===== src/rtl/mc_ctrl.sv =====
// mc_ctrl: multi-cycle MIPS main controller.
// Sequences FETCH/DECODE/EXEC/MEM/WB for one instruction at a time, decodes
// opcode/funct into datapath controls, counts retired instructions and keeps
// a sticky flag for unsupported encodings.
module mc_ctrl #(
  parameter int unsigned CNT_W = 32
) (
  input  logic             clk,
  input  logic             reset,
  input  logic [5:0]       opcode,
  input  logic [5:0]       funct,
  input  logic             zero,
  output logic             pc_wr,
  output logic             ir_wr,
  output logic [1:0]       npc_sel,
  output logic [1:0]       extop,
  output logic             alu_src,
  output logic [2:0]       alu_op,
  output logic             reg_wr,
  output logic [1:0]       reg_dst,
  output logic [1:0]       wd_sel,
  output logic             mem_wr,
  output logic [2:0]       state,
  output logic             retire,
  output logic [CNT_W-1:0] instr_cnt,
  output logic             illegal
);

  // State encoding is visible on the state port, so it stays fixed.
  localparam logic [2:0] S_FETCH  = 3'b000;
  localparam logic [2:0] S_DECODE = 3'b001;
  localparam logic [2:0] S_EXEC   = 3'b010;
  localparam logic [2:0] S_MEM    = 3'b011;
  localparam logic [2:0] S_WB     = 3'b100;

  localparam logic [5:0] OP_RTYPE = 6'b000000;
  localparam logic [5:0] OP_ORI   = 6'b001101;
  localparam logic [5:0] OP_LUI   = 6'b001111;
  localparam logic [5:0] OP_LW    = 6'b100011;
  localparam logic [5:0] OP_SW    = 6'b101011;
  localparam logic [5:0] OP_BEQ   = 6'b000100;
  localparam logic [5:0] OP_J     = 6'b000010;
  localparam logic [5:0] OP_JAL   = 6'b000011;

  localparam logic [5:0] FN_ADDU  = 6'b100001;
  localparam logic [5:0] FN_SUBU  = 6'b100011;
  localparam logic [5:0] FN_JR    = 6'b001000;

  localparam logic [1:0] NPC_PC4  = 2'b00;
  localparam logic [1:0] NPC_BR   = 2'b01;
  localparam logic [1:0] NPC_JT   = 2'b10;
  localparam logic [1:0] NPC_RS   = 2'b11;

  localparam logic [1:0] EXT_ZERO = 2'b00;
  localparam logic [1:0] EXT_SIGN = 2'b01;
  localparam logic [1:0] EXT_HI   = 2'b10;

  localparam logic [2:0] ALU_ADD  = 3'b000;
  localparam logic [2:0] ALU_SUB  = 3'b001;
  localparam logic [2:0] ALU_OR   = 3'b010;

  localparam logic [1:0] DST_RT   = 2'b00;
  localparam logic [1:0] DST_RD   = 2'b01;
  localparam logic [1:0] DST_RA   = 2'b10;

  localparam logic [1:0] WD_ALU   = 2'b00;
  localparam logic [1:0] WD_DM    = 2'b01;
  localparam logic [1:0] WD_PC4   = 2'b10;

  logic [2:0]       state_q, state_d;
  logic [CNT_W-1:0] cnt_q, cnt_d;
  logic             illegal_q, illegal_d;

  logic is_addu, is_subu, is_jr, is_ori, is_lui;
  logic is_lw, is_sw, is_beq, is_j, is_jal;
  logic is_alu_wb, is_jump, supported;

  logic retire_c;
  logic pc_wr_c, ir_wr_c, reg_wr_c, mem_wr_c;

  // Instruction decode from the (stable) IR fields.
  always_comb begin
    is_addu   = (opcode == OP_RTYPE) && (funct == FN_ADDU);
    is_subu   = (opcode == OP_RTYPE) && (funct == FN_SUBU);
    is_jr     = (opcode == OP_RTYPE) && (funct == FN_JR);
    is_ori    = (opcode == OP_ORI);
    is_lui    = (opcode == OP_LUI);
    is_lw     = (opcode == OP_LW);
    is_sw     = (opcode == OP_SW);
    is_beq    = (opcode == OP_BEQ);
    is_j      = (opcode == OP_J);
    is_jal    = (opcode == OP_JAL);
    is_alu_wb = is_addu | is_subu | is_ori | is_lui;
    is_jump   = is_beq | is_j | is_jal | is_jr;
    supported = is_alu_wb | is_lw | is_sw | is_jump;
  end

  // Next-state, retire pulse and sticky illegal-instruction flag.
  always_comb begin
    state_d   = state_q;
    retire_c  = 1'b0;
    illegal_d = illegal_q;
    case (state_q)
      S_FETCH: begin
        state_d = S_DECODE;
      end
      S_DECODE: begin
        if (supported) begin
          state_d = S_EXEC;
        end else begin
          // Unsupported encodings retire here as a 2-cycle nop.
          state_d   = S_FETCH;
          illegal_d = 1'b1;
          retire_c  = 1'b1;
        end
      end
      S_EXEC: begin
        if (is_lw || is_sw) begin
          state_d = S_MEM;
        end else if (is_alu_wb) begin
          state_d = S_WB;
        end else begin
          state_d  = S_FETCH;
          retire_c = is_jump;
        end
      end
      S_MEM: begin
        if (is_lw) begin
          state_d = S_WB;
        end else begin
          state_d  = S_FETCH;
          retire_c = is_sw;
        end
      end
      S_WB: begin
        state_d  = S_FETCH;
        retire_c = 1'b1;
      end
      default: begin
        state_d = S_FETCH;
      end
    endcase
  end

  // Retired-instruction counter, wraps modulo 2^CNT_W.
  always_comb begin
    cnt_d = cnt_q + CNT_W'(retire_c);
  end

  // Datapath controls; write enables are masked while reset is high.
  always_comb begin
    pc_wr_c  = 1'b0;
    ir_wr_c  = 1'b0;
    reg_wr_c = 1'b0;
    mem_wr_c = 1'b0;
    npc_sel  = NPC_PC4;
    extop    = EXT_ZERO;
    alu_src  = 1'b0;
    alu_op   = ALU_ADD;
    reg_dst  = DST_RT;
    wd_sel   = WD_ALU;
    case (state_q)
      S_FETCH: begin
        ir_wr_c = 1'b1;
        pc_wr_c = 1'b1;
        npc_sel = NPC_PC4;
      end
      S_DECODE: begin
      end
      S_EXEC: begin
        if (is_addu) begin
          alu_op = ALU_ADD;
        end else if (is_subu) begin
          alu_op = ALU_SUB;
        end else if (is_ori) begin
          extop   = EXT_ZERO;
          alu_src = 1'b1;
          alu_op  = ALU_OR;
        end else if (is_lui) begin
          extop   = EXT_HI;
          alu_src = 1'b1;
          alu_op  = ALU_ADD;
        end else if (is_lw || is_sw) begin
          extop   = EXT_SIGN;
          alu_src = 1'b1;
          alu_op  = ALU_ADD;
        end else if (is_beq) begin
          extop   = EXT_SIGN;
          alu_op  = ALU_SUB;
          npc_sel = NPC_BR;
          pc_wr_c = zero;
        end else if (is_j) begin
          npc_sel = NPC_JT;
          pc_wr_c = 1'b1;
        end else if (is_jal) begin
          npc_sel  = NPC_JT;
          pc_wr_c  = 1'b1;
          reg_wr_c = 1'b1;
          reg_dst  = DST_RA;
          wd_sel   = WD_PC4;
        end else if (is_jr) begin
          npc_sel = NPC_RS;
          pc_wr_c = 1'b1;
        end
      end
      S_MEM: begin
        if (is_lw || is_sw) begin
          extop = EXT_SIGN;
        end
        mem_wr_c = is_sw;
      end
      S_WB: begin
        reg_wr_c = 1'b1;
        if (is_addu || is_subu) begin
          reg_dst = DST_RD;
          wd_sel  = WD_ALU;
          alu_op  = is_subu ? ALU_SUB : ALU_ADD;
        end else if (is_ori) begin
          reg_dst = DST_RT;
          wd_sel  = WD_ALU;
          extop   = EXT_ZERO;
          alu_src = 1'b1;
          alu_op  = ALU_OR;
        end else if (is_lui) begin
          reg_dst = DST_RT;
          wd_sel  = WD_ALU;
          extop   = EXT_HI;
          alu_src = 1'b1;
          alu_op  = ALU_ADD;
        end else if (is_lw) begin
          reg_dst = DST_RT;
          wd_sel  = WD_DM;
          extop   = EXT_SIGN;
        end
      end
      default: begin
      end
    endcase

    pc_wr  = pc_wr_c  & ~reset;
    ir_wr  = ir_wr_c  & ~reset;
    reg_wr = reg_wr_c & ~reset;
    mem_wr = mem_wr_c & ~reset;
    retire = retire_c & ~reset;
  end

  // State, counter and sticky flag registers with asynchronous reset.
  always_ff @(posedge clk or posedge reset) begin
    if (reset) begin
      state_q   <= S_FETCH;
      cnt_q     <= '0;
      illegal_q <= 1'b0;
    end else begin
      state_q   <= state_d;
      cnt_q     <= cnt_d;
      illegal_q <= illegal_d;
    end
  end

  assign state     = state_q;
  assign instr_cnt = cnt_q;
  assign illegal   = illegal_q;

endmodule


===== config.mk =====
export PLATFORM = asap7
export DESIGN_NAME = mc_ctrl
export DESIGN_NICKNAME = d
export VERILOG_FILES = /design/src/rtl/mc_ctrl.sv
export SDC_FILE = /design/constraint.sdc
export NUM_CORES = 1
export LEC_CHECK = 0
export ABC_AREA = 1
export BUFFER_PORTS_ARGS = -buffer_cell BUFx2_ASAP7_75t_R
export CAP_MARGIN = 10
export CORE_AREA = 1 1 9.5 9.7
export CORNER = WC
export DETAILED_ROUTE_END_ITERATION = 12
export DIE_AREA = 0 0 10.5 10.7
export PLACE_DENSITY = 0.8
export SYNTH_ARGS = -nofsm -noshare
export SYNTH_HDL_FRONTEND = slang
export SYNTH_SLANG_ARGS = --single-unit

===== constraint.sdc =====
# times in ps, capacitances in fF
create_clock -name clk -period 680 [get_ports clk]
set_input_delay 102 -clock clk [delete_from_list [all_inputs] [get_ports clk]]
set_output_delay 102 -clock clk [all_outputs]
set_load 1 [all_outputs]

; ---- After elaboration in Yosys (flattened, before gate mapping)
; Index checks and enable logic that the tools add are counted.
[classes]
n_reduce_logical = 8
mux = 86
n_bitwise = 16
n_eq_ne = 14
n_addsub = 1
[ops]
columns = op, count
row1 = two-way mux 2 bit, 31
row2 = two-way mux 1 bit, 43
row3 = adder 32 x 1 -> 32 bit, 1
row4 = == test 6 bit (second input constant), 4
row5 = == test 6 x 4 -> 1 bit (second input constant), 3
row6 = == test 6 x 2 -> 1 bit (second input constant), 2
row7 = one-hot mux 2 bit (2 select lines), 3
row8 = one-hot mux 3 bit (4 select lines), 1
row9 = two-way mux 3 bit, 3
row10 = bitwise OR 1 bit, 9
row11 = == test 3 x 2 -> 1 bit (second input constant), 2
row12 = == test 6 x 3 -> 1 bit (second input constant), 1
row13 = logical NOT 6 bit, 1
row14 = one-hot mux 1 bit (2 select lines), 3
row15 = one-hot mux 2 bit (3 select lines), 1
row16 = bitwise AND 1 bit, 5
row17 = one-hot mux 1 bit (4 select lines), 1
row18 = == test 3 x 1 -> 1 bit (second input constant), 1
row19 = == test 3 bit (second input constant), 1
row20 = logical AND 1 bit, 3
row21 = logical NOT 3 bit, 1
row22 = logical OR 1 bit, 2
row23 = NOT 1 bit, 2
row24 = AND reduction 2 bit, 1
[word_totals]
ff_bits = 36
out_inout_bits = 53
elab_cells = 128

; ---- Depth between registers and ports, before layout
; Gate-level depths: netlist (run 1).
[depth]
ltp_word = 13
mapped_depth = 11
mapped_depth_nobuf = 11

; ---- Worst setup path before layout (run 1)
; Ideal clock, no wire load.
[synth_path]
kind = input to register
startpoint = in opcode[4]
endpoint = reg cnt_q[12] (netlist: instr_cnt[12])
t_arrival_ps = 498.0
path_slack_ps = 147.6
stages = 8
setup_time_ps = 34.4
cell_sequence = NOR2x2 -> AND3x1 -> NOR2x1 -> NAND3x1 -> AOI21x1 -> NAND3x1 -> NOR2x2 -> XOR2x2
[synth_between]
elab_chain_len = 11
elab_cells_between_ends = 27
[synth_rtl]
columns = item, line_no
row1 = start: declaration, 10  ; input logic [5:0] opcode,
row2 = logical NOT 6 bit, "83, 84, 85"
row3 = "logical AND 1 bit, on equally long branches", "83, 84"
row4 = bitwise OR 1 bit (3 in a row), 93  ; is_alu_wb = is_addu | is_subu | is_ori | is_lui;
row5 = bitwise OR 1 bit (3 in a row), 95  ; supported = is_alu_wb | is_lw | is_sw | is_jump;
row6 = two-way mux 1 bit, 108  ; if (supported) begin
row7 = one-hot mux 1 bit (4 select lines) (*), 103  ; case (state_q)
row8 = adder 32 x 1 -> 32 bit (*), 147  ; cnt_d = cnt_q + CNT_W'(retire_c);
row9 = net cnt_d[12], 71  ; logic [CNT_W-1:0] cnt_q, cnt_d;
row10 = end signal: assignment, 255  ; cnt_q <= cnt_d;
row11 = end: declaration, 71
; Mark *: on every way through the listed nets, which the timed path passes. The rest lies on a longest branch.
; A chain may end at the register's enable or synchronous reset.

; ---- Final worst setup path (run 1)
[layout_path]
startpoint = reg state_q[2] (netlist: state[2])
endpoint = out retire
[layout_between]
elab_chain_len = 3
elab_cells_between_ends = 6
[layout_rtl]
columns = item, line_no
row1 = start: declaration, 70  ; logic [2:0] state_q, state_d;
row2 = start signal: assignment, 254  ; state_q <= state_d;
row3 = "== test 3 bit, or another cell as far along", 103
row4 = one-hot mux 1 bit (4 select lines) (*), 103
row5 = bitwise AND 1 bit (*), 244  ; retire = retire_c & ~reset;
row6 = end: declaration, 24  ; output logic retire,
; Mark *: on every way between the ends. The rest lies on a longest branch, timed or not.

==> out/summary.txt, run 1 <==
clk slew on worst S/H paths: 50 ps
Seq cells post-synth: 36
# DRC: 0
synthesized instance count: 298
post-route ant nets: 0
most frequent cells after synthesis: INVx1, NOR2x1, DFFASRHQNx1
Fill cells: 403
final slew viol count: 0
top_reg_cell synth: DFFASRHQNx1
Tcrit/Tclk final: 0.870
worst relative slew slack: 0.252
number of CTS-inserted buffers: 5
Synth area leader: DFFASRHQNx1
Layout area overhead: 22.9%
Via Count: 2904
Sum Neg Setup Slack: 0 ps
ys async rst share: 1.00
CTS Root Cell: BUFx2
# rows: 31
CTS tree: built
total length of routed M3 wires: 418 µm
vias in the first global route: 2810
M2 wire length: 282 µm
Slowest-stage cell, CP: DFFASRHQNx1
final setup fails: 0
Routed WL per cell: 1.73 µm
Final Wtd Congestion: 0.586
Final Cell Area: 47.3 µm²
worst hold path depth: 3
Die Wd: 10.5 µm
post-place instance area: 46.5 µm²
Port-buffer cells: 66
status: completed
ant diodes: 0
share of cells above drive strength 1: 0.306
leakage power: 499 nW
core area: 70.5 µm²
busiest grt layer: M3
worst skew pair latency: 79 ps
gr usage total: 0.0894
first-pass GRT wire length: 1290 µm
WP data arrival: 490 ps
Sinks on Clock Net: 36
pwr/cell area: 2870 mW/mm²
clock tree buffer depth: 2
crit path cell chain: NAND2x1 > NOR2x1 > AND2x4 > NOR2x1 > AND2x2 > NOR2x1 > BUFx2
worst r2r path cells: 8
Overflow after GRT: 0
post-synthesis sequential area ratio: 0.354
required time of the critical path: 578 ps
M3 Use GR: 0.190
Max rail drop VDD: 0.00105 V
worst hold slack: 69.0 ps
largest net degree at the start of global routing: 37
max capacitance violation total: 0
setup repair after global routing missed its margin: false
H-tree levels: 2
Pre-antenna DRT Iters: 3
most frequent cell after synthesis: INVx1
max incr delay on CP: 127 ps
Setup Buffers After CTS: 0
Power Total: 0.136 mW
DIE HEIGHT: 10.7 µm
drt total wl: 810 µm
Post-layout nets: 419
hold endpoint: state[2]
flop-to-flop setup slack: 92 ps
FF-to-FF End: instr_cnt[8]
die area: 112 µm²
Clock Skew: 8.42 ps
PostCTS Resize Cnt: 0
DR iter-0 viols: 43
Worst Tran Pin Value: 239 ps
M4 WL: 74 µm
hold_sp: opcode[3]
M4 usage: 0.0278
r2r startpoint: state[2]
Synth top area share: 0.354
dpl hpwl: 678 µm
Mapped Area: 38.5 µm²
Initial Util: 0.546
Fmax: 1.69 GHz
via density per instance: 6.22
Crit. End Element: output port
Worst Setup Start Kind: flip-flop
FF+latch area: 13.6 µm²
Post-CTS Hold Buffers: 0
Tmin final: 592 ps
most used cell, CP: NOR2x1
M2 GRT Util: 0.189
fin util: 0.671
top cells by area, synth: DFFASRHQNx1, NOR2x1, NAND3x1
synth unique cells: 27
I/O pins: 68
WS Path Type: reg2out
Avg Cell Area, Syn: 0.129 µm²
area of the multi-input gates: 21.9 µm²
Min-Delay Path Class: in2reg
CP Max Fanout: 10
Final Hold Viols: 0
yosys warns: 1
[worst max-delay path by stage]
stage | from | to | slack [ps] | cells after the start
after floorplan | opcode[4] | instr_cnt[12] | 148 | 8
after global placement | opcode[1] | instr_cnt[8] | 77 | 11
after detailed placement | opcode[3] | instr_cnt[8] | 63 | 10
after CTS | state[2] | retire | 87 | 7
after global routing | state[2] | retire | 65 | 8
final | state[2] | retire | 88 | 7
[cells by family after synthesis]
logic type                count (synthesis)  share of synthesized area
AOI/OAI and AO/OA                        29                     0.0855
xor gates and xnor gates                 22                     0.0916
buffers and inverters                    64                     0.0761
DFF                                      36                      0.354
other                                     2                    0.00227
and+or+nand+nor                         145                      0.390
[cells in the final DEF, fill, tap and decap left out, drive strengths merged]
cell type	instances
AND3	23
INV	62
AND5	3
AND4	8
AOI211	2
BUF	74
OA211	1
AOI21	5
AO21	5
OR4	2
DFFASRHQN	36
OA21	5
OR3	4
AO22	1
XOR2	22
TIELO	1
NOR2	46
AND2	13
NAND2	22
NAND3	24
AO32	1
TIEHI	36
OAI21	9
[per-layer routing]
metal | vias up | part of all wire
M1 | 1116 | -
M2 | 1557 | 0.35
M3 | 179 | 0.52
M4 | 52 | 0.091
M5 | 0 | 0.042
M6 | 0 | 0
M7 | - | 0
[cell type report]
cell class	instances	area share
clock inverter	1	0.00154
clock buffer	7	0.0151
timing repair buffer	67	0.103
sequential	36	0.288
multi-input combinational	196	0.462
inverter	61	0.0576
tie	37	0.0342
tap	62	0.0382
[power breakdown]
part / internal [mW] / switching, mW
sequential: 0.0443 / 0.00736
combinational: 0.0239 / 0.0291
clock: 0.0141 / 0.0165
total: 0.0823 / 0.0530
[per-stage QoR]
step / setup slack (ps) / std cells
after floorplan: 148 / 333
after CTS: 87.4 / 467
final: 88.2 / 467
after detailed placement: 62.9 / 459
after global placement: 77.0 / 459
after global routing: 64.5 / 467
[sequential cells by signal, indices dropped and copies added, names as in the netlist]
name,flops
illegal,1
instr_cnt,32
state,3
[critical path, delay by kind of cell, from the launching register on]
| kind | cells | cell delay, ps |
|---|---|---|
| DFF | 1 | 127 |
| and+or+nand+nor | 6 | 252 |
| buffers and inverters | 1 | 31 |
Power figures use the tool's default switching activity.
==> run 2, diff against run 1 <==
--- a/config.mk
+++ b/config.mk
@@ -16,3 +16,4 @@
 export SYNTH_ARGS = -nofsm -noshare
 export SYNTH_HDL_FRONTEND = slang
 export SYNTH_SLANG_ARGS = --single-unit
+export TNS_END_PERCENT = 1
==> constraint.sdc (replaced) <==
# times in ps, capacitances in fF
create_clock -name clk -period 652 [get_ports clk]
set_input_delay 97.8 -clock clk [delete_from_list [all_inputs] [get_ports clk]]
set_output_delay 97.8 -clock clk [all_outputs]
set_load 1 [all_outputs]
==> out/summary.txt, run 2 (same netlist as run 1, synthesis figures left out) <==
status: completed
Final Wtd Congestion: 0.572 (-2.3%)
setup repair after global routing missed its margin: false
Via Count: 2935 (+1.1%)
Layout area overhead: 22.8% (about the same)
gr usage total: 0.0892 (-0.000227)
core area: 70.5 µm² (unchanged)
first-pass GRT wire length: 1290 µm (-0.23%)
M4 WL: 79 µm (+6.8%)
Worst Tran Pin Value: 252 ps (+13.1 ps)
Worst Setup Start Kind: flip-flop
Initial Util: 0.546 (unchanged)
commonest non-fill, non-tap cells in the layout: BUFx2, INVx1, NOR2x1
share of cells above drive strength 1: 0.308 (+0.00171)
worst setup path startpoint: state[2]
max reg flops: 32 (unchanged)
commonest non-fill, non-tap cell in the layout: BUFx2
final slew viol count: 0 (unchanged)
Routed WL per cell: 1.70 µm (-1.8%)
pwr/cell area: 2940 mW/mm² (+2.6%)
number of CTS-inserted buffers: 5 (unchanged)
Tcrit/Tclk final: 0.896
ant diodes: 0 (unchanged)
clk slew on worst S/H paths: 46 ps (-4 ps)
Clock Skew: 9.09 ps (+0.671 ps)
I/O pins: 68 (unchanged)
# rows: 31 (unchanged)
final setup fails: 0 (unchanged)
Port-buffer cells: 66 (unchanged)
clock tree buffer depth: 2 (unchanged)
Sinks on Clock Net: 36 (unchanged)
leakage power: 498 nW (-0.22%)
Post-CTS Hold Buffers: 0 (unchanged)
vias in the first global route: 2864 (+1.9%)
Crit. End Element: output port
via density per instance: 6.27 (+0.85%)
CTS tree: built
Sum Neg Setup Slack: 0 ps (unchanged)
worst skew pair latency: 79 ps (about the same)
max capacitance violation total: 0 (unchanged)
Place WS: 38.7 ps (-24.1 ps)
Pre-antenna DRT Iters: 2 (-1)
Final Hold Viols: 0 (unchanged)
dpl hpwl: 663 µm (-2.2%)
r2r startpoint: state[2]
FF+latch area: 13.6 µm² (unchanged)
# DRC: 0 (unchanged)
Tmin final: 584 ps
Setup Buffers After CTS: 0 (unchanged)
die area: 112 µm² (unchanged)
DIE HEIGHT: 10.7 µm (unchanged)
post-route setup slack: 67.6 ps (-20.6 ps)
CP Max Fanout: 10 (unchanged)
largest net degree at the start of global routing: 37 (unchanged)
hold_sp: opcode[3]
post-route ant nets: 0 (unchanged)
Post-layout nets: 420 (+0.24%)
Fmax: 1.71 GHz
Overflow after GRT: 0 (unchanged)
Fill cells: 415 (+3.0%)
PostCTS Resize Cnt: 0 (unchanged)
H-tree levels: 2 (unchanged)
M2 wire length: 266 µm (-5.7%)
fin util: 0.671 (about the same)
Min-Delay Path Class: in2reg
WS Path Type: reg2out
Max rail drop VDD: 0.00125 V (+20%)
area of the multi-input gates: 21.9 µm² (unchanged)
WP data arrival: 487 ps (-3 ps)
DR iter-0 viols: 52 (+21%)
worst relative slew slack: 0.211 (-0.0410)
total length of routed M3 wires: 412 µm (-1.4%)
drt total wl: 797 µm (-1.6%)
CTS Root Cell: BUFx2
required time of the critical path: 554 ps (-24 ps)
Die Wd: 10.5 µm (unchanged)
[run 2: changes by cell type in the layout (fill, tap and decap cells not counted)]
cell and delta:
BUFx8 -1, BUFx2 +2, INVx4 +1, INVx3 -1
[run 2: report_power, final]
part / leakage, nW / total (mW) / internal (mW) / switching, mW
registers: 79.6 / 0.0539 / 0.0462 / 0.00764
logic: 408 / 0.0568 / 0.0255 / 0.0309
clock network: 10.4 / 0.0286 / 0.0119 / 0.0167
total: 498 / 0.139 / 0.0836 / 0.0552
[run 2: stage by stage]
stage               cell area (µm²)  power [mW]  hold WS [ps]  std cells
global route                   47.3       0.145          63.8        468
finish                         47.3       0.139          67.7        468
global placement               46.6       0.111          82.0        460
floorplan                      40.1      0.0956          78.2        333
CTS                            47.3       0.141          64.9        468
detailed placement             46.6       0.112          81.2        460
[run 2: final cells by class]
| type | instances | area share |
|---|---|---|
| multi-input cells | 196 | 0.462 |
| flip-flops and latches | 36 | 0.288 |
| repair buffers | 68 | 0.105 |
| inverters | 61 | 0.0576 |
| well taps | 62 | 0.0382 |
| tie cells | 37 | 0.0342 |
| clock buffers | 7 | 0.0129 |
| clock inverters | 1 | 0.00185 |
[run 2: path summary, 6_finish.rpt]
| check | slack, ps | endpoint | cells after the start |
|---|---|---|---|
| setup reg to reg | 68 | instr_cnt[21] | 8 |
| hold reg to reg | 82 | illegal | 1 |
| max in group asynchronous | 471 | instr_cnt[4] | 3 |
| setup / recovery | 68 | retire | 7 |
| min in group asynchronous | 107 | instr_cnt[0] | 3 |
| hold / removal | 68 | state[2] | 3 |
[run 2: critical path: stages (launching register included)]
cell	delay (ps)
DFFASRHQNx1	127
NAND2x1	43
NOR2x1	59
AND2x4	54
NOR2x1	35
AND2x2	43
NOR2x1	16
BUFx2	31
[run 2: metal layers]
| metal | up-vias | global-route usage | share of wire |
|---|---|---|---|
| M7 | - | 0 | 0 |
| M6 | 0 | 0 | 0 |
| M5 | 0 | 0.0317 | 0.049 |
| M4 | 54 | 0.0303 | 0.099 |
| M3 | 202 | 0.187 | 0.52 |
| M2 | 1561 | 0.185 | 0.33 |
| M1 | 1118 | - | - |
==> run 3, diff against run 2 <==
--- a/config.mk
+++ b/config.mk
@@ -12,6 +12,7 @@
 export CORNER = WC
 export DETAILED_ROUTE_END_ITERATION = 12
 export DIE_AREA = 0 0 10.5 10.7
+export GPL_TIMING_DRIVEN = 0
 export PLACE_DENSITY = 0.8
 export SYNTH_ARGS = -nofsm -noshare
 export SYNTH_HDL_FRONTEND = slang
==> out/summary.txt, run 3 (same netlist as run 1, synthesis figures left out) <==
Slowest-stage cell, CP: DFFASRHQNx1
vias in the first global route: 2746 (-4.1%)
Setup Buffers After CTS: 0 (unchanged)
most used cell, CP: NOR2x1
commonest non-fill, non-tap cell in the layout: BUFx2
max incr delay on CP: 125 ps (-2 ps)
Min-Delay Path Class: in2async
worst relative slew slack: 0.523 (+0.311)
share of cells above drive strength 1: 0.311 (+0.00339)
DR iter-0 viols: 58 (+12%)
final slew viol count: 0 (unchanged)
status: completed
CP Max Fanout: 10 (unchanged)
Port-buffer cells: 66 (unchanged)
Initial Util: 0.546 (unchanged)
final setup fails: 0 (unchanged)
Sum Neg Setup Slack: 0 ps (unchanged)
max reg flops: 32 (unchanged)
drt total wl: 747 µm (-6.3%)
clk slew on worst S/H paths: 48 ps (+2 ps)
post-route ant nets: 0 (unchanged)
ant diodes: 0 (unchanged)
FF-to-FF End: instr_cnt[21]
setup repair after global routing missed its margin: false
largest net degree at the start of global routing: 22 (-41%)
Post-layout nets: 422 (+0.48%)
WS Path Type: reg2reg
leakage power: 508 nW (+2.0%)
worst skew pair latency: 77 ps (-2 ps)
WP data arrival: 639 ps (+152 ps)
Fmax: 1.70 GHz (-0.40%)
Final Wtd Congestion: 0.569 (-0.52%)
crit path cell chain: NAND2x1 > NOR2x1 > AND2x4 > NOR2x1 > AOI21x1 > NAND3x1 > NOR2x2 > XOR2x2
Layout area overhead: 23.7%
flop-to-flop setup slack: 65 ps (-3 ps)
number of CTS-inserted buffers: 5 (unchanged)
Routed WL per cell: 1.59 µm (-6.7%)
dpl hpwl: 630 µm (-5.0%)
clock tree buffer depth: 2 (unchanged)
Crit. End Element: flip-flop
pwr/cell area: 2900 mW/mm² (-1.6%)
Tmin final: 587 ps (+2.32 ps)
required time of the critical path: 704 ps (+150 ps)
Worst path depth: 8 (+1)
Tcrit/Tclk final: 0.900 (+0.00355)
Max rail drop VDD: 0.00110 V (-12%)
worst r2r path cells: 8 (unchanged)
H-tree levels: 2 (unchanged)
Sinks on Clock Net: 36 (unchanged)
Worst Setup Start Kind: flip-flop
max capacitance violation total: 0 (unchanged)
Die Wd: 10.5 µm (unchanged)
Pre-antenna DRT Iters: 3 (+1)
PostCTS Resize Cnt: 0 (unchanged)
r2r startpoint: state[2]
first-pass GRT wire length: 1210 µm (-6.3%)
CTS tree: built
Post-CTS Hold Buffers: 0 (unchanged)
Worst Tran Pin Value: 153 ps (-99.6 ps)
Via Count: 2851 (-2.9%)
# rows: 31 (unchanged)
via density per instance: 6.07 (-3.3%)
core area: 70.5 µm² (unchanged)
post-place instance area: 46.9 µm² (+0.72%)
Clock Skew: 8.00 ps (-1.09 ps)
Final Hold Viols: 0 (unchanged)
Final Cell Area: 47.6 µm² (+0.68%)
CP Buf/Inv Count: 0 (-1)
# DRC: 0 (unchanged)
CP delay by family, top: simple AND/OR/NAND/NOR gates
I/O pins: 68 (unchanged)
CTS Root Cell: BUFx2
Overflow after GRT: 0 (unchanged)
DIE HEIGHT: 10.7 µm (unchanged)
die area: 112 µm² (unchanged)
commonest non-fill, non-tap cells in the layout: BUFx2, INVx1, NOR2x1
gr usage total: 0.0838 (-0.00542)
-- run 3: cell count changes in the layout (fill, tap and decap cells not counted), sizes merged --
cell / change
BUF: +3
INV: -1
-- run 3: per-layer routing --
layer / GRT usage / wire length (µm) / vias to the layer above
M1: - / - / 1122
M3: 0.166 / 365 / 162
M5: 0.0348 / 44 / 0
M4: 0.0278 / 64 / 54
M2: 0.181 / 273 / 1513
M6: 0 / 0 / 0
M7: 0 / 0 / -
-- run 3: how the worst max path moves through the flow --
stage | start | end
global route | state[2] | instr_cnt[21]
finish | state[2] | instr_cnt[21]
CTS | state[2] | instr_cnt[21]
floorplan | state[2] | instr_cnt[12]
detailed placement | opcode[3] | instr_cnt[21]
global placement | opcode[3] | instr_cnt[21]
-- run 3: metrics by stage --
| stage | setup WS [ps] | utilization | hold WS (ps) | power, mW | instances |
|---|---|---|---|---|---|
| final | 65.3 | 0.676 | 50.9 | 0.138 | 470 |
| after global routing | 40.6 | 0.676 | 49.0 | 0.144 | 470 |
| after CTS | 62.1 | 0.676 | 51.5 | 0.139 | 470 |
| after detailed placement | 29.9 | 0.666 | 82.4 | 0.111 | 462 |
| after global placement | 34.3 | 0.662 | 82.2 | 0.110 | 461 |
| after floorplan | 121 | - | 78.2 | 0.0956 | 333 |
-- run 3: worst reg2reg max path, delay by kind of cell (launching register included) --
family	cells	stage delay [ps]
AO/OA/AOI/OAI	1	68
XOR/XNOR	1	58
flip-flops	1	125
AND/OR/NAND/NOR	6	313
-- run 3: power breakdown --
group / leakage (nW) / switching (mW) / internal (mW)
clock network: 9.90 / 0.0156 / 0.0124
logic: 419 / 0.0305 / 0.0252
registers: 79.6 / 0.00757 / 0.0462
-- run 3: layout make-up --
cell class,instances,area [µm²]
fillers,436,22.9
multi-input cells,196,21.9
flip-flops and latches,36,13.6
repair buffers,67,5.07
inverters,61,2.73
well taps,62,1.81
tie cells,37,1.62
clock buffers,8,0.685
plain buffers,3,0.219
